`src/rtl/mult_result_collector.sv`:
```
// Collects products from a 10-phase multiplier, queues them with sequence tags,
// and keeps a saturating running sum of every product that gets stored.
module mult_result_collector #(
    parameter int DEPTH = 4,
    parameter int SUM_W = 24
) (
    input  logic                     clk,
    input  logic                     rst,
    input  logic [15:0]              prod_in,
    input  logic                     sum_clr,
    input  logic                     res_ready,
    output logic                     res_valid,
    output logic [15:0]              res_data,
    output logic [3:0]               res_tag,
    output logic [SUM_W-1:0]         acc_sum,
    output logic                     acc_sat,
    output logic                     drop_flag,
    output logic [$clog2(DEPTH):0]   level
);

    localparam int AW = $clog2(DEPTH);
    localparam int LW = AW + 1;

    logic [3:0]    phase;
    logic [3:0]    tag;
    logic [AW-1:0] wr_ptr;
    logic [AW-1:0] rd_ptr;
    logic [19:0]   fifo_mem [DEPTH];
    logic          capture;
    logic          pop;
    logic          push;
    logic [SUM_W:0] sum_nxt;

    // Returns {overflowed, clamped_sum}; the extra bit cannot wrap because SUM_W >= 17.
    function automatic logic [SUM_W:0] add_sat(input logic [SUM_W-1:0] a, input logic [15:0] b);
        logic [SUM_W:0] s;
        s = {1'b0, a} + (SUM_W + 1)'(b);
        if (s[SUM_W])
            return {1'b1, {SUM_W{1'b1}}};
        return s;
    endfunction

    assign capture   = (phase == 4'd9);
    assign res_valid = (level != '0);
    assign pop       = res_valid && res_ready;
    assign push      = capture && ((level != LW'(DEPTH)) || pop);
    assign sum_nxt   = add_sat(acc_sum, prod_in);

    // Head is gated so an empty or freshly reset FIFO presents zeros.
    assign res_data  = res_valid ? fifo_mem[rd_ptr][19:4] : '0;
    assign res_tag   = res_valid ? fifo_mem[rd_ptr][3:0]  : '0;

    always_ff @(posedge clk or posedge rst) begin
        if (rst) begin
            phase     <= '0;
            tag       <= '0;
            drop_flag <= 1'b0;
        end else begin
            phase <= capture ? 4'd0 : phase + 4'd1;
            if (capture) begin
                tag <= tag + 4'd1;
                if (!push)
                    drop_flag <= 1'b1;
            end
        end
    end

    always_ff @(posedge clk or posedge rst) begin
        if (rst) begin
            wr_ptr <= '0;
            rd_ptr <= '0;
            level  <= '0;
        end else begin
            if (push)
                wr_ptr <= wr_ptr + AW'(1);
            if (pop)
                rd_ptr <= rd_ptr + AW'(1);
            case ({push, pop})
                2'b10:   level <= level + LW'(1);
                2'b01:   level <= level - LW'(1);
                default: level <= level;
            endcase
        end
    end

    always_ff @(posedge clk) begin
        if (push)
            fifo_mem[wr_ptr] <= {prod_in, tag};
    end

    // A clear that coincides with a stored capture restarts the sum from that product.
    always_ff @(posedge clk or posedge rst) begin
        if (rst) begin
            acc_sum <= '0;
            acc_sat <= 1'b0;
        end else if (sum_clr) begin
            acc_sum <= push ? SUM_W'(prod_in) : '0;
            acc_sat <= 1'b0;
        end else if (push) begin
            acc_sum <= sum_nxt[SUM_W-1:0];
            if (sum_nxt[SUM_W])
                acc_sat <= 1'b1;
        end
    end

endmodule

```
`config.mk`:
```
export PLATFORM = ihp-sg13g2
export DESIGN_NAME = mult_result_collector
export DESIGN_NICKNAME = d
export VERILOG_FILES = /design/src/rtl/mult_result_collector.sv
export SDC_FILE = /design/constraint.sdc
export NUM_CORES = 1
export LEC_CHECK = 0
export ABC_AREA = 0
export BUFFER_PORTS_ARGS = -buffer_cell sg13g2_buf_4
export CAP_MARGIN = 20
export CELL_PAD_IN_SITES_DETAIL_PLACEMENT = 1
export CELL_PAD_IN_SITES_GLOBAL_PLACEMENT = 2
export CORE_ASPECT_RATIO = 1.5
export CORE_UTILIZATION = 41
export CTS_CLUSTER_SIZE = 6
export DETAILED_ROUTE_END_ITERATION = 6
export PLACE_DENSITY = 0.85
export SYNTH_ARGS = -nofsm -noshare
export SYNTH_HDL_FRONTEND = slang
export SYNTH_SLANG_ARGS = --single-unit
```
`constraint.sdc`:
```
create_clock -name clk -period 2.26 [get_ports clk]
set_clock_uncertainty 0.15 [all_clocks]
set_input_delay 0.226 -clock clk [delete_from_list [all_inputs] [get_ports clk]]
set_output_delay 0.226 -clock clk [all_outputs]
set_load 0.02 [all_outputs]
```
==> Word level (Yosys, flattened, before mapping) <==
Memories as Yosys holds them, arrays and structs flattened.
Cells that the tools add are included.
{ "word_totals": {"reg_bits": 41, "ramBits": 80, "in_bits": 20, "out_inout_bits": 50, "memories": 1} }
{ "memory_table": {"columns": ["memory", "depth", "width", "rd", "rd_clocked_by_memory_dff", "write_ports", "line", "source"], "rows": [
  ["fifo_mem", 4, 20, 1, 0, 1, "28", "logic [19:0] fifo_mem [DEPTH];"]
]} }
{ "classes": {"n_addsub": 7, "eq_ne": 4, "muxes": 15, "n_bitwise": 1, "n_reduce_logical": 9} }
{ "ops": {"columns": ["cell", "n"], "rows": [
  ["$mux W25", 2],
  ["$mux W24", 2],
  ["$mux W16", 2],
  ["$add A24 B16 Y25", 1],
  ["$add A4 B1 Y4 const B", 2],
  ["$mux W4", 2],
  ["$mux W1", 6],
  ["$pmux W3 S2", 1],
  ["$reduce_bool A2 Y1", 3],
  ["$add A2 B1 Y2 const B", 2],
  ["$eq A4 B4 Y1 const B", 1],
  ["$reduce_and A2 Y1", 2],
  ["$add A3 B1 Y3 const B", 1],
  ["$ne A3 B3 Y1 const B", 1],
  ["$reduce_bool A3 Y1", 1],
  ["$sub A3 B1 Y3 const B", 1],
  ["$eq A2 B1 Y1 const B", 1],
  ["$eq A2 B2 Y1 const B", 1],
  ["$logic_and A1 B1 Y1", 2],
  ["$logic_or A1 B1 Y1", 1],
  ["$not A1 Y1", 1]
]} }

==> Longest topological paths before layout <==
Gate-level depths: netlist of the first run.
{ "logic_depth": {"word_depth": 6, "depth_mapped": 13, "depth_no_buf": 9} }

==> Worst setup path after synthesis of the first run <==
OpenSTA, ideal clock, no wires.
{ "synth_timing": {"path_kind": "register to register", "from": "reg acc_sum[1]", "to": "reg acc_sum[23]", "setup_ns": 0.126, "arrival_ns": 1.597, "required_ns": 1.984, "setup_slack_ns": 0.386, "path_stages_with_launch": 14, "n_path_buf": 4, "period_less_slack_ns": 1.874, "path_cell_list": "dfrbpq_1 buf_8 nor2_1 a221oi_1 a21o_2 and3_2 o21ai_1 buf_4 o21ai_1 and3_1 buf_8 buf_16 nand4_1 a21oi_1"} }
{ "synth_between": {"elab_chain_len": 5} }
{ "synth_lines": {"columns": ["element", "line", "source"], "rows": [
  ["from (decl)", "15", "output logic [SUM_W-1:0] acc_sum,"],
  ["from (signal assigned)", "97", "acc_sum <= push ? SUM_W'(prod_in) : '0;"],
  ["from (signal assigned)", "100", "acc_sum <= sum_nxt[SUM_W-1:0];"],
  ["$add A24 B16 Y25 (*)", "37", "s = {1'b0, a} + (SUM_W + 1)'(b);"],
  ["$mux W1", "38", "if (s[SUM_W])"],
  ["$mux W25 (*)", "40", "return s;"],
  ["$mux W24 (*)", "99", "end else if (push) begin"],
  ["$mux W24 (*)", "96", "end else if (sum_clr) begin"]
]} }
Every way passes the cells marked *; elsewhere a longest branch is shown, timed or not. The select of a mux whose other input is x is not followed.
A chain may end at the register's enable or synchronous reset.

==> Worst setup path in the final report of the first run <==
{ "layout_timing": {"from": "in prod_in[11]", "to": "reg acc_sum[18]"} }
{ "layout_between": {"elab_chain_len": 5} }
{ "layout_lines": {"columns": ["element", "line", "source"], "rows": [
  ["from (decl)", "9", "input logic [15:0] prod_in,"],
  ["$add A24 B16 Y25 (*)", "37", null],
  ["$mux W1", "38", null],
  ["$mux W25 (*)", "40", null],
  ["$mux W24 (*)", "99", null],
  ["$mux W24 (*)", "96", null]
]} }
Marks and branches as above.

==> run metrics, run 1 <==
first-pass GRT wire length=43700 um; GR Util All Layers=8.72%; max-fanout violation count=1; TritonCTS clock tree=built; Tmin final=2.13 ns; sequential share of power=42.1%; Critical Path AT=2.22 ns; Worst-Margin Slew=0.410 ns; r2r endpoint=acc_sum[18]; hold slack=0.0636 ns; Sw Ratio=20.3%; IO Count=70; cell taking the most area after synthesis=dfrbpq_1; relative slew slack=83.6%; clock sink count=121; starting density of the core=41.5%; Crit Path Max Fanout=8; FF-to-FF Start=acc_sum[11]; nets@finish=939; required time of the critical path=2.35 ns; Die W=177 um; synth-to-layout area growth=26.0%; DRC Markers=0; Clock power frac=41.2%; Clock Latency Late Sink=0.38 ns; Post-Place Cells=846; share of layout cells above drive strength 1=14.9%; antenna violations before repair=0; Rows=56; CP Cell Sequence=dlygate4sd3_1, buf_4, buf_1, and2_1, nor4_2, and2_1, and3_2, o21ai_1, o21ai_1, and3_2, buf_8, nand3_1, mux2_1; Synth area leaders=dfrbpq_1, mux2_1, mux4_1, o21ai_1, nand2_1; prevailing post-synth register cell=dfrbpq_1; status=finished with violations; diode count=0; CP Launch Type=input port; RSZ-0062 raised after global routing=yes; H-tree lvl count=5; Post-Route Utilization=52.3%; Finished Layout Cells=924; Pwr Total=7.18 mW; Cell Int Power=5.72 mW; most frequent cells in the layout=dfrbpq_1, tiehi, buf_4; Avg Cell Area, Syn=17.9 um^2; Hold/Removal Path Class=input port to async pin; Yosys warning total=1; Synth top area share=47.7%; vias post-DR=5822; GPL Wtd Cong=0.493; filler instances=1962; R2R Setup Slk=0.17 ns; Post-Syn Instances=694; Post-Syn Area=12400 um^2; PwrDens=458 nW/um^2; Fin. Hold Viols=0; Max-Cap Viols=0; kind of critical path=input port to flop; power share of the combinational group=16.7%; total gr overflow=0; Detail Placement HPWL=21100 um; Root Driver=buf_8; Pleak=921 nW; Yosys cell types=40; drt initial violations=318; post-synthesis sequential area ratio=47.7%; vias in the first global route=6095; Final Slew Violations=0; max incr delay on CP=0.36 ns; Clk pin slew, worst setup/hold paths=0.02 ns; most common cell after layout, fill and taps aside=dfrbpq_1; maximum clock insertion buffer count=3; Core ar.=30000 um^2; worst r2r path cells=10; IO Port Bufs=69; final setup fails=0; CP endpoint kind=flop; post-DR wirelength/cell=30.3 um; die footprint=44000 um^2; # Taps=0; #FFs+latches synth=121; failing checks=max-fanout violations; switching power=1.46 mW; ANT nets after route=0; drt first pass iters=4; FMAX=470 MHz; TritonCTS buffer count=49; Peak VDD IR=14.1 mV; CP max-delay cell=dlygate4sd3_1; WL final=28000 um; crit share post-route=94.2%; pin count of the biggest net entering global routing=17; DIE HEIGHT=248 um; post-DR vias/cell=6.30
-- Yosys cell counts, drive strengths merged, types with 9 or more instances --
master	n
nand2	60
xnor2	14
mux2	61
buf	64
nand4	9
nand3	25
nor2	42
nor2b	9
and2	36
dfrbpq	121
inv	34
mux4	20
o21ai	59
nor3	26
a221oi	16
a21oi	41
-- metrics by stage --
| step | setup TNS, ns | setup WS (ns) | cell area (um^2) |
|---|---|---|---|
| global placement | 0 | 0.150 | 13800 |
| global route | -0.0241 | -0.0225 | 15700 |
| finish | 0 | 0.130 | 15700 |
| CTS | 0 | 0.0728 | 15600 |
| detailed placement | 0 | 0.0821 | 13800 |
| floorplan | 0 | 0.386 | 13000 |
-- critical path, delay by kind of cell --
kind	cells	cell delay [ns]
AND/OR/NAND/NOR	6	0.96
buffers and inverters	4	0.68
AO/OA/AOI/OAI	2	0.20
multiplexers	1	0.16
-- flip-flops by register name (all words and copies together), names as in the netlist --
register   flops
level          3
drop_flag      1
acc_sat        1
acc_sum       24
tag            4
phase          4
rd_ptr         2
wr_ptr         2
fifo_mem      80
-- final cells by class --
cell class                      count  area [um^2]  area share, %
Multi-Input combinational cell    474         5620           35.9
Timing Repair Buffer              159         1810           11.6
Tie cell                           80          581           3.70
Inverter                           34          187           1.19
Sequential cell                   121         5930           37.8
Clock inverter                      7         38.1          0.243
Clock buffer                       49         1500           9.60
-- logic make-up (layout without fill, tap and decap cells) --
| group | Yosys count | in the layout | synth area share [%] |
|---|---|---|---|
| AND/OR/NAND/NOR | 247 | 247 | 17.8 |
| AO/OA/AOI/OAI | 131 | 131 | 10.6 |
| flip-flops | 121 | 121 | 47.7 |
| buffers and inverters | 98 | 249 | 7.09 |
| multiplexers | 81 | 81 | 15.1 |
| XOR/XNOR | 15 | 15 | 1.75 |
| other | 1 | 80 | 0.0584 |
-- power groups by stage --
| stage | Clock, mW | Sequential, mW | Combinational (mW) |
|---|---|---|---|
| after global routing | 3.10 | 3.03 | 1.29 |
| after CTS | 2.98 | 3.02 | 1.21 |
| final | 2.96 | 3.02 | 1.20 |
| after global placement | 0 | 3.03 | 1.18 |
| after floorplan | 0 | 3.01 | 0.827 |
| after detailed placement | 0 | 3.04 | 1.19 |
-- worst max path at each step --
stage	start	to	slack [ns]	depth (start not counted)
final	prod_in[11]	acc_sum[18]	0.13	13
after global routing	acc_sum[11]	acc_sum[18]	-0.02	10
after CTS	prod_in[11]	acc_sum[18]	0.07	13
after detailed placement	prod_in[11]	acc_sum[18]	0.08	12
after global placement	prod_in[0]	acc_sum[20]	0.15	11
after floorplan	acc_sum[1]	acc_sum[23]	0.39	13
-- metal layers --
layer / wire [um] / vias up / track usage, %
Metal1: - / 2942 / -
Metal2: 17000 / 2781 / 24.8
Metal4: 521 / 0 / 0.162
Metal5: 0 / - / 0
Metal3: 10500 / 99 / 11.3
-- what timing repair did --
item,4_1_cts,5_1_grt
endpoints found under the setup margin,0,6
gates resized for setup,0,1
hold buffers,14,0
hold endpoints to repair,37,0
setup buffers,0,8
Note: power is estimated with default switching activity, not from simulation.
==> run 2, diff against run 1 <==
Settings changed: HOLD_SLACK_MARGIN set to 0.12.
==> run metrics, run 2 (synthesis results as in run 1) <==
status=finished with violations (unchanged); failing checks=max-fanout violations (unchanged); nets@finish=945 (was 939); H-tree lvl count=5 (unchanged); DIE HEIGHT=248 um (unchanged); DRC Markers=0 (unchanged); Clk pin slew, worst setup/hold paths=0.02 ns (about the same); PwrDens=456 nW/um^2 (was 458 nW/um^2); TritonCTS clock tree=built (unchanged); CP top delay family=simple AND/OR/NAND/NOR gates (unchanged); placed cell area=13800 um^2 (unchanged); clock sink count=121 (unchanged); RSZ-0062 raised after global routing=yes (unchanged); relative slew slack=83.9% (was 83.6%); most frequent cells in the layout=dfrbpq_1, tiehi, buf_4 (unchanged); total gr overflow=0 (unchanged); Critical Path AT=2.23 ns (was 2.22 ns); FF-to-FF Start=acc_sum[11] (unchanged); Tmin final=2.13 ns (about the same); Root Driver=buf_8 (unchanged); Metal3 routed wirelength=10500 um (about the same); max incr delay on CP=0.36 ns (about the same); drt first pass iters=4 (unchanged); IO Count=70 (unchanged); Hold/Removal Path Class=flop to flop (was input port to async pin); first-pass GRT wire length=43800 um (was 43700 um); Max-Cap Viols=0 (unchanged); WL final=28100 um (was 28000 um); post-route cell area=15800 um^2 (was 15700 um^2); Worst-Margin Slew=0.403 ns (was 0.410 ns); CP endpoint kind=flop (unchanged); Detail Placement HPWL=21100 um (unchanged); antenna violations before repair=0 (unchanged); share of layout cells above drive strength 1=14.9% (about the same); final setup fails=0 (unchanged); drt initial violations=294 (was 318); Die W=177 um (unchanged); Peak VDD IR=14.2 mV (was 14.1 mV); TritonCTS buffer count=49 (unchanged); post-DR wirelength/cell=30.2 um (was 30.3 um); die footprint=44000 um^2 (unchanged); required time of the critical path=2.35 ns (about the same); vias post-DR=5845 (was 5822); CP startpoint=prod_in[11] (unchanged); Fin. Hold Viols=0 (unchanged); GPL Wtd Cong=0.493 (unchanged); Rows=56 (unchanged); ANT nets after route=0 (unchanged); Post-Route Utilization=52.6% (was 52.3%); Final Slew Violations=0 (unchanged); most common cell after layout, fill and taps aside=dfrbpq_1 (unchanged); IO Port Bufs=69 (unchanged); hold slack=0.135 ns (was 0.0636 ns); kind of critical path=input port to flop (unchanged); post-DR vias/cell=6.28 (was 6.30); max-fanout violation count=1 (unchanged); WL Metal2=17100 um (was 17000 um); vias in the first global route=6126 (was 6095); diode count=0 (unchanged); Crit Path Max Fanout=8 (unchanged); synth-to-layout area growth=26.8% (was 26.0%); CP max-delay cell=dlygate4sd3_1 (unchanged); Clock Latency Late Sink=0.38 ns (about the same); CP Launch Type=input port (unchanged); filler instances=1955 (was 1962); crit share post-route=94.4% (was 94.2%); Pleak=916 nW (was 921 nW); FMAX=469 MHz (was 470 MHz); starting density of the core=41.5% (unchanged); Largest regs=fifo_mem x80, acc_sum x24 (unchanged); hold_sp=fifo_mem[3][5]; DR WL Metal4=467 um (was 521 um); Reg with most FFs=fifo_mem (unchanged); maximum clock insertion buffer count=3 (unchanged); Core ar.=30000 um^2 (unchanged); CP bufs+invs=4 (unchanged); pin count of the biggest net entering global routing=17 (unchanged); GR Util All Layers=8.74% (was 8.72%); max reg flops=80 (unchanged); # Taps=0 (unchanged); CP Cell Sequence=dlygate4sd3_1, buf_4, buf_1, and2_1, nor4_2, and2_1, and3_2, o21ai_1, o21ai_1, and3_2, buf_8, nand3_1, mux2_1 (unchanged)
[run 2: cell count changes in the layout (fill, tap and decap cells not counted)]
cell,delta
nor2b_1,-1
dlygate4sd3_1,+6
nor2b_2,+1
[run 2: per-layer routing]
layer	part of all wire [%]	vias up	track usage [%]
Metal5	0	-	0
Metal4	1.7	0	0.162
Metal3	37	93	11.3
Metal2	61	2795	24.9
Metal1	-	2957	-
[run 2: through the flow]
step / setup WS, ns / setup TNS, ns / std cells / total power [mW]
after detailed placement: 0.0821 / 0 / 846 / 4.23
after global routing: -0.0208 / -0.0208 / 930 / 7.43
after CTS: 0.0728 / 0 / 922 / 7.22
final: 0.126 / 0 / 930 / 7.19
after floorplan: 0.386 / 0 / 773 / 3.83
after global placement: 0.150 / 0 / 846 / 4.21
[run 2: cell type report]
type / instances / area [um^2] / area share (%)
tie cells: 80 / 581 / 3.68
flip-flops and latches: 121 / 5930 / 37.6
inverters: 34 / 187 / 1.18
multi-input cells: 474 / 5620 / 35.7
clock buffers: 49 / 1500 / 9.54
clock inverters: 7 / 38.1 / 0.242
repair buffers: 165 / 1910 / 12.1
[run 2: power breakdown]
group          total, mW  switching, mW  internal [mW]
Clock               2.96          0.854           2.10
Sequential          3.02         0.0664           2.96
Combinational       1.20          0.536          0.668
Total               7.19           1.46           5.73
[run 2: worst paths after layout]
check                            endpoint  slack [ns]  depth (start not counted)
setup / recovery              acc_sum[18]        0.13                         13
hold / removal             fifo_mem[3][5]        0.14                          2
setup reg to reg              acc_sum[18]        0.17                         10
hold reg to reg            fifo_mem[3][5]        0.14                          2
max in group asynchronous     acc_sum[12]        1.01                          5
min in group asynchronous       drop_flag        0.44                          3
[run 2: timing repair]
item	in CTS	in global routing
resized for setup	0	2
hold buffers	20	0
setup endpoints to repair	0	7
setup buffers	0	8
endpoints found under the hold margin	83	0
[run 2: tightest hold or removal path: stages, from the launching register on]
cell and delay [ns]:
dfrbpq_1 0.17, nand2_1 0.04, o21ai_1 0.04
==> run 3, diff against run 2 <==
Settings changed: CORE_UTILIZATION 41 to 43, PLACE_DENSITY 0.85 to 0.88, REMOVE_ABC_BUFFERS set to 1.
Clock period 2.26 ns to 2.5 ns, I/O delays scaled along.
==> run metrics, run 3 (synthesis results as in run 1) <==
status=finished with violations (unchanged); failing checks=max-fanout violations (unchanged); Post-CTS Setup Bufs=0 (unchanged); CP Capture Point=acc_sum[17] (was acc_sum[18]); FF-to-FF Start=acc_sum[0] (was acc_sum[11]); DIE HEIGHT=243 um (was 248 um); Largest regs=fifo_mem x80, acc_sum x24 (unchanged); Setup TNS=0 ns (unchanged); share of layout cells above drive strength 1=14.5% (was 14.9%); synth-to-layout area growth=25.8% (was 26.8%); Pleak=816 nW (was 916 nW); CP endpoint kind=flop (unchanged); Detail Placement HPWL=20500 um (was 21100 um); WL final=26800 um (was 28100 um); max-fanout violation count=1 (unchanged); relative slew slack=81.4% (was 83.9%); FMAX=441 MHz; final setup fails=0 (unchanged); required time of the critical path=2.58 ns (was 2.35 ns); first-pass GRT wire length=42000 um (was 43800 um); clock sink count=121 (unchanged); worst r2r path cells=11 (was 10); CP max-delay cell=dlygate4sd3_1 (unchanged); Clk pin slew, worst setup/hold paths=0.02 ns (about the same); TritonCTS clock tree=built (unchanged); Die W=174 um (was 177 um); Crit Path Max Fanout=8 (unchanged); Worst-Margin Slew=0.466 ns (was 0.403 ns); Final Slew Violations=0 (unchanged); PwrDens=414 nW/um^2 (was 456 nW/um^2); GR Util All Layers=8.66% (was 8.74%); Clock Latency Late Sink=0.36 ns (was 0.38 ns); post-DR vias/cell=6.21 (was 6.28); Root Driver=buf_8 (unchanged); crit share post-route=90.7%; Peak VDD IR=5.60 mV (was 14.2 mV); most frequent cells in the layout=dfrbpq_1, tiehi, buf_4 (unchanged); diode count=0 (unchanged); nets@finish=935 (was 945); IO Port Bufs=69 (unchanged); maximum clock insertion buffer count=3 (unchanged); total gr overflow=0 (unchanged); CP Launch Type=input port (unchanged); Tmin final=2.27 ns; Rows=54 (was 56); Reg with most FFs=fifo_mem (unchanged); Core ar.=28200 um^2 (was 30000 um^2); IO Count=70 (unchanged); CP Cell Sequence=dlygate4sd3_1, buf_4, buf_1, and2_1, nor4_2, and2_1, and3_2, o21ai_1, o21ai_1, and3_1, buf_1, buf_1, a21oi_1, nor3_1 (was dlygate4sd3_1, buf_4, buf_1, and2_1, nor4_2, and2_1, and3_2, o21ai_1, o21ai_1, and3_2, buf_8, nand3_1, mux2_1); starting density of the core=44.1% (was 41.5%); Hold/Removal Path Class=input port to async pin (was flop to flop); RSZ-0062 raised after global routing=no (was yes); DRC Markers=0 (unchanged); CP startpoint=prod_in[10] (was prod_in[11]); CP most frequent cell=buf_1; R2R Setup Slk=0.33 ns (was 0.17 ns); Critical Path AT=2.34 ns (was 2.23 ns); kind of critical path=input port to flop (unchanged); post-DR wirelength/cell=29.2 um (was 30.2 um); r2r endpoint=acc_sum[17] (was acc_sum[18]); Fin. Hold Viols=0 (unchanged); max reg flops=80 (unchanged); die footprint=42300 um^2 (was 44000 um^2); pin count of the biggest net entering global routing=17 (unchanged); drt first pass iters=4 (unchanged); TritonCTS buffer count=49 (unchanged); most common cell after layout, fill and taps aside=dfrbpq_1 (unchanged); # Taps=0 (unchanged); vias in the first global route=5963 (was 6126); GPL Wtd Cong=0.531 (was 0.493); filler instances=1800 (was 1955); vias post-DR=5709 (was 5845); ANT nets after route=0 (unchanged); hold slack=0.124 ns (was 0.135 ns); H-tree lvl count=5 (unchanged); antenna violations before repair=0 (unchanged); Max-Cap Viols=0 (unchanged); drt initial violations=257 (was 294); max incr delay on CP=0.37 ns (was 0.36 ns)
## run 3: changes by cell type in the layout (fill, tap and decap cells not counted), sizes merged
| cell | delta |
|---|---|
| buf | -8 |
| dlygate4sd3 | -2 |
## run 3: cell type report
class | count | area [um^2] | share of cell area [%]
Inverter | 34 | 187 | 1.19
Tie cell | 80 | 581 | 3.71
Clock inverter | 7 | 38.1 | 0.243
Sequential cell | 121 | 5930 | 37.9
Timing Repair Buffer | 155 | 1790 | 11.5
Multi-Input combinational cell | 474 | 5620 | 35.9
Clock buffer | 49 | 1500 | 9.61
## run 3: worst min-delay path by stage
| stage | startpoint | slack (ns) | end |
|---|---|---|---|
| 2_1_floorplan | fifo_mem[1][11] | 0.11 | fifo_mem[1][11] |
| 4_1_cts | rst | 0.12 | acc_sum[16] |
| 6_report | rst | 0.12 | acc_sum[16] |
| 5_1_grt | rst | 0.13 | acc_sum[16] |
| 3_5_place_dp | fifo_mem[2][6] | 0.13 | fifo_mem[2][6] |
| 3_3_place_gp | fifo_mem[3][18] | 0.12 | fifo_mem[3][18] |
## run 3: timing repair
action / in CTS / in global routing
hold buffers: 18 / 0
endpoints found under the hold margin: 82 / 0
resized for setup: 0 / 0
## run 3: per-stage QoR
stage          instance area (um^2)  total power, mW  util [%]  setup WS (ns)  instances
5_1_grt                       15700             6.69      55.5          0.115        920
6_report                      15700             6.48      55.5          0.233        920
2_1_floorplan                 12300             3.43         -         -0.713        709
4_1_cts                       15700             6.52      55.5          0.257        920
3_3_place_gp                  13800             3.80      49.0          0.360        846
3_5_place_dp                  13800             3.82      49.0          0.288        846
## run 3: layer usage
| layer | GRT usage [%] | vias up | wire (um) | share of wire (%) |
|---|---|---|---|---|
| Metal4 | 0.0541 | 0 | 346 | 1.3 |
| Metal1 | - | 2922 | - | - |
| Metal5 | 0 | - | 0 | 0 |
| Metal2 | 23.7 | 2695 | 15500 | 58 |
| Metal3 | 12.3 | 92 | 11000 | 41 |
## run 3: worst max-delay path, delay by kind of cell
kind	cells	cell delay, ns
AOI/OAI and AO/OA	3	0.25
and+or+nand+nor	6	0.94
buffers and inverters	5	0.90
## run 3: power breakdown
part	switching, mW	internal, mW
Clock	0.769	1.90
Sequential	0.0645	2.67
Combinational	0.468	0.603
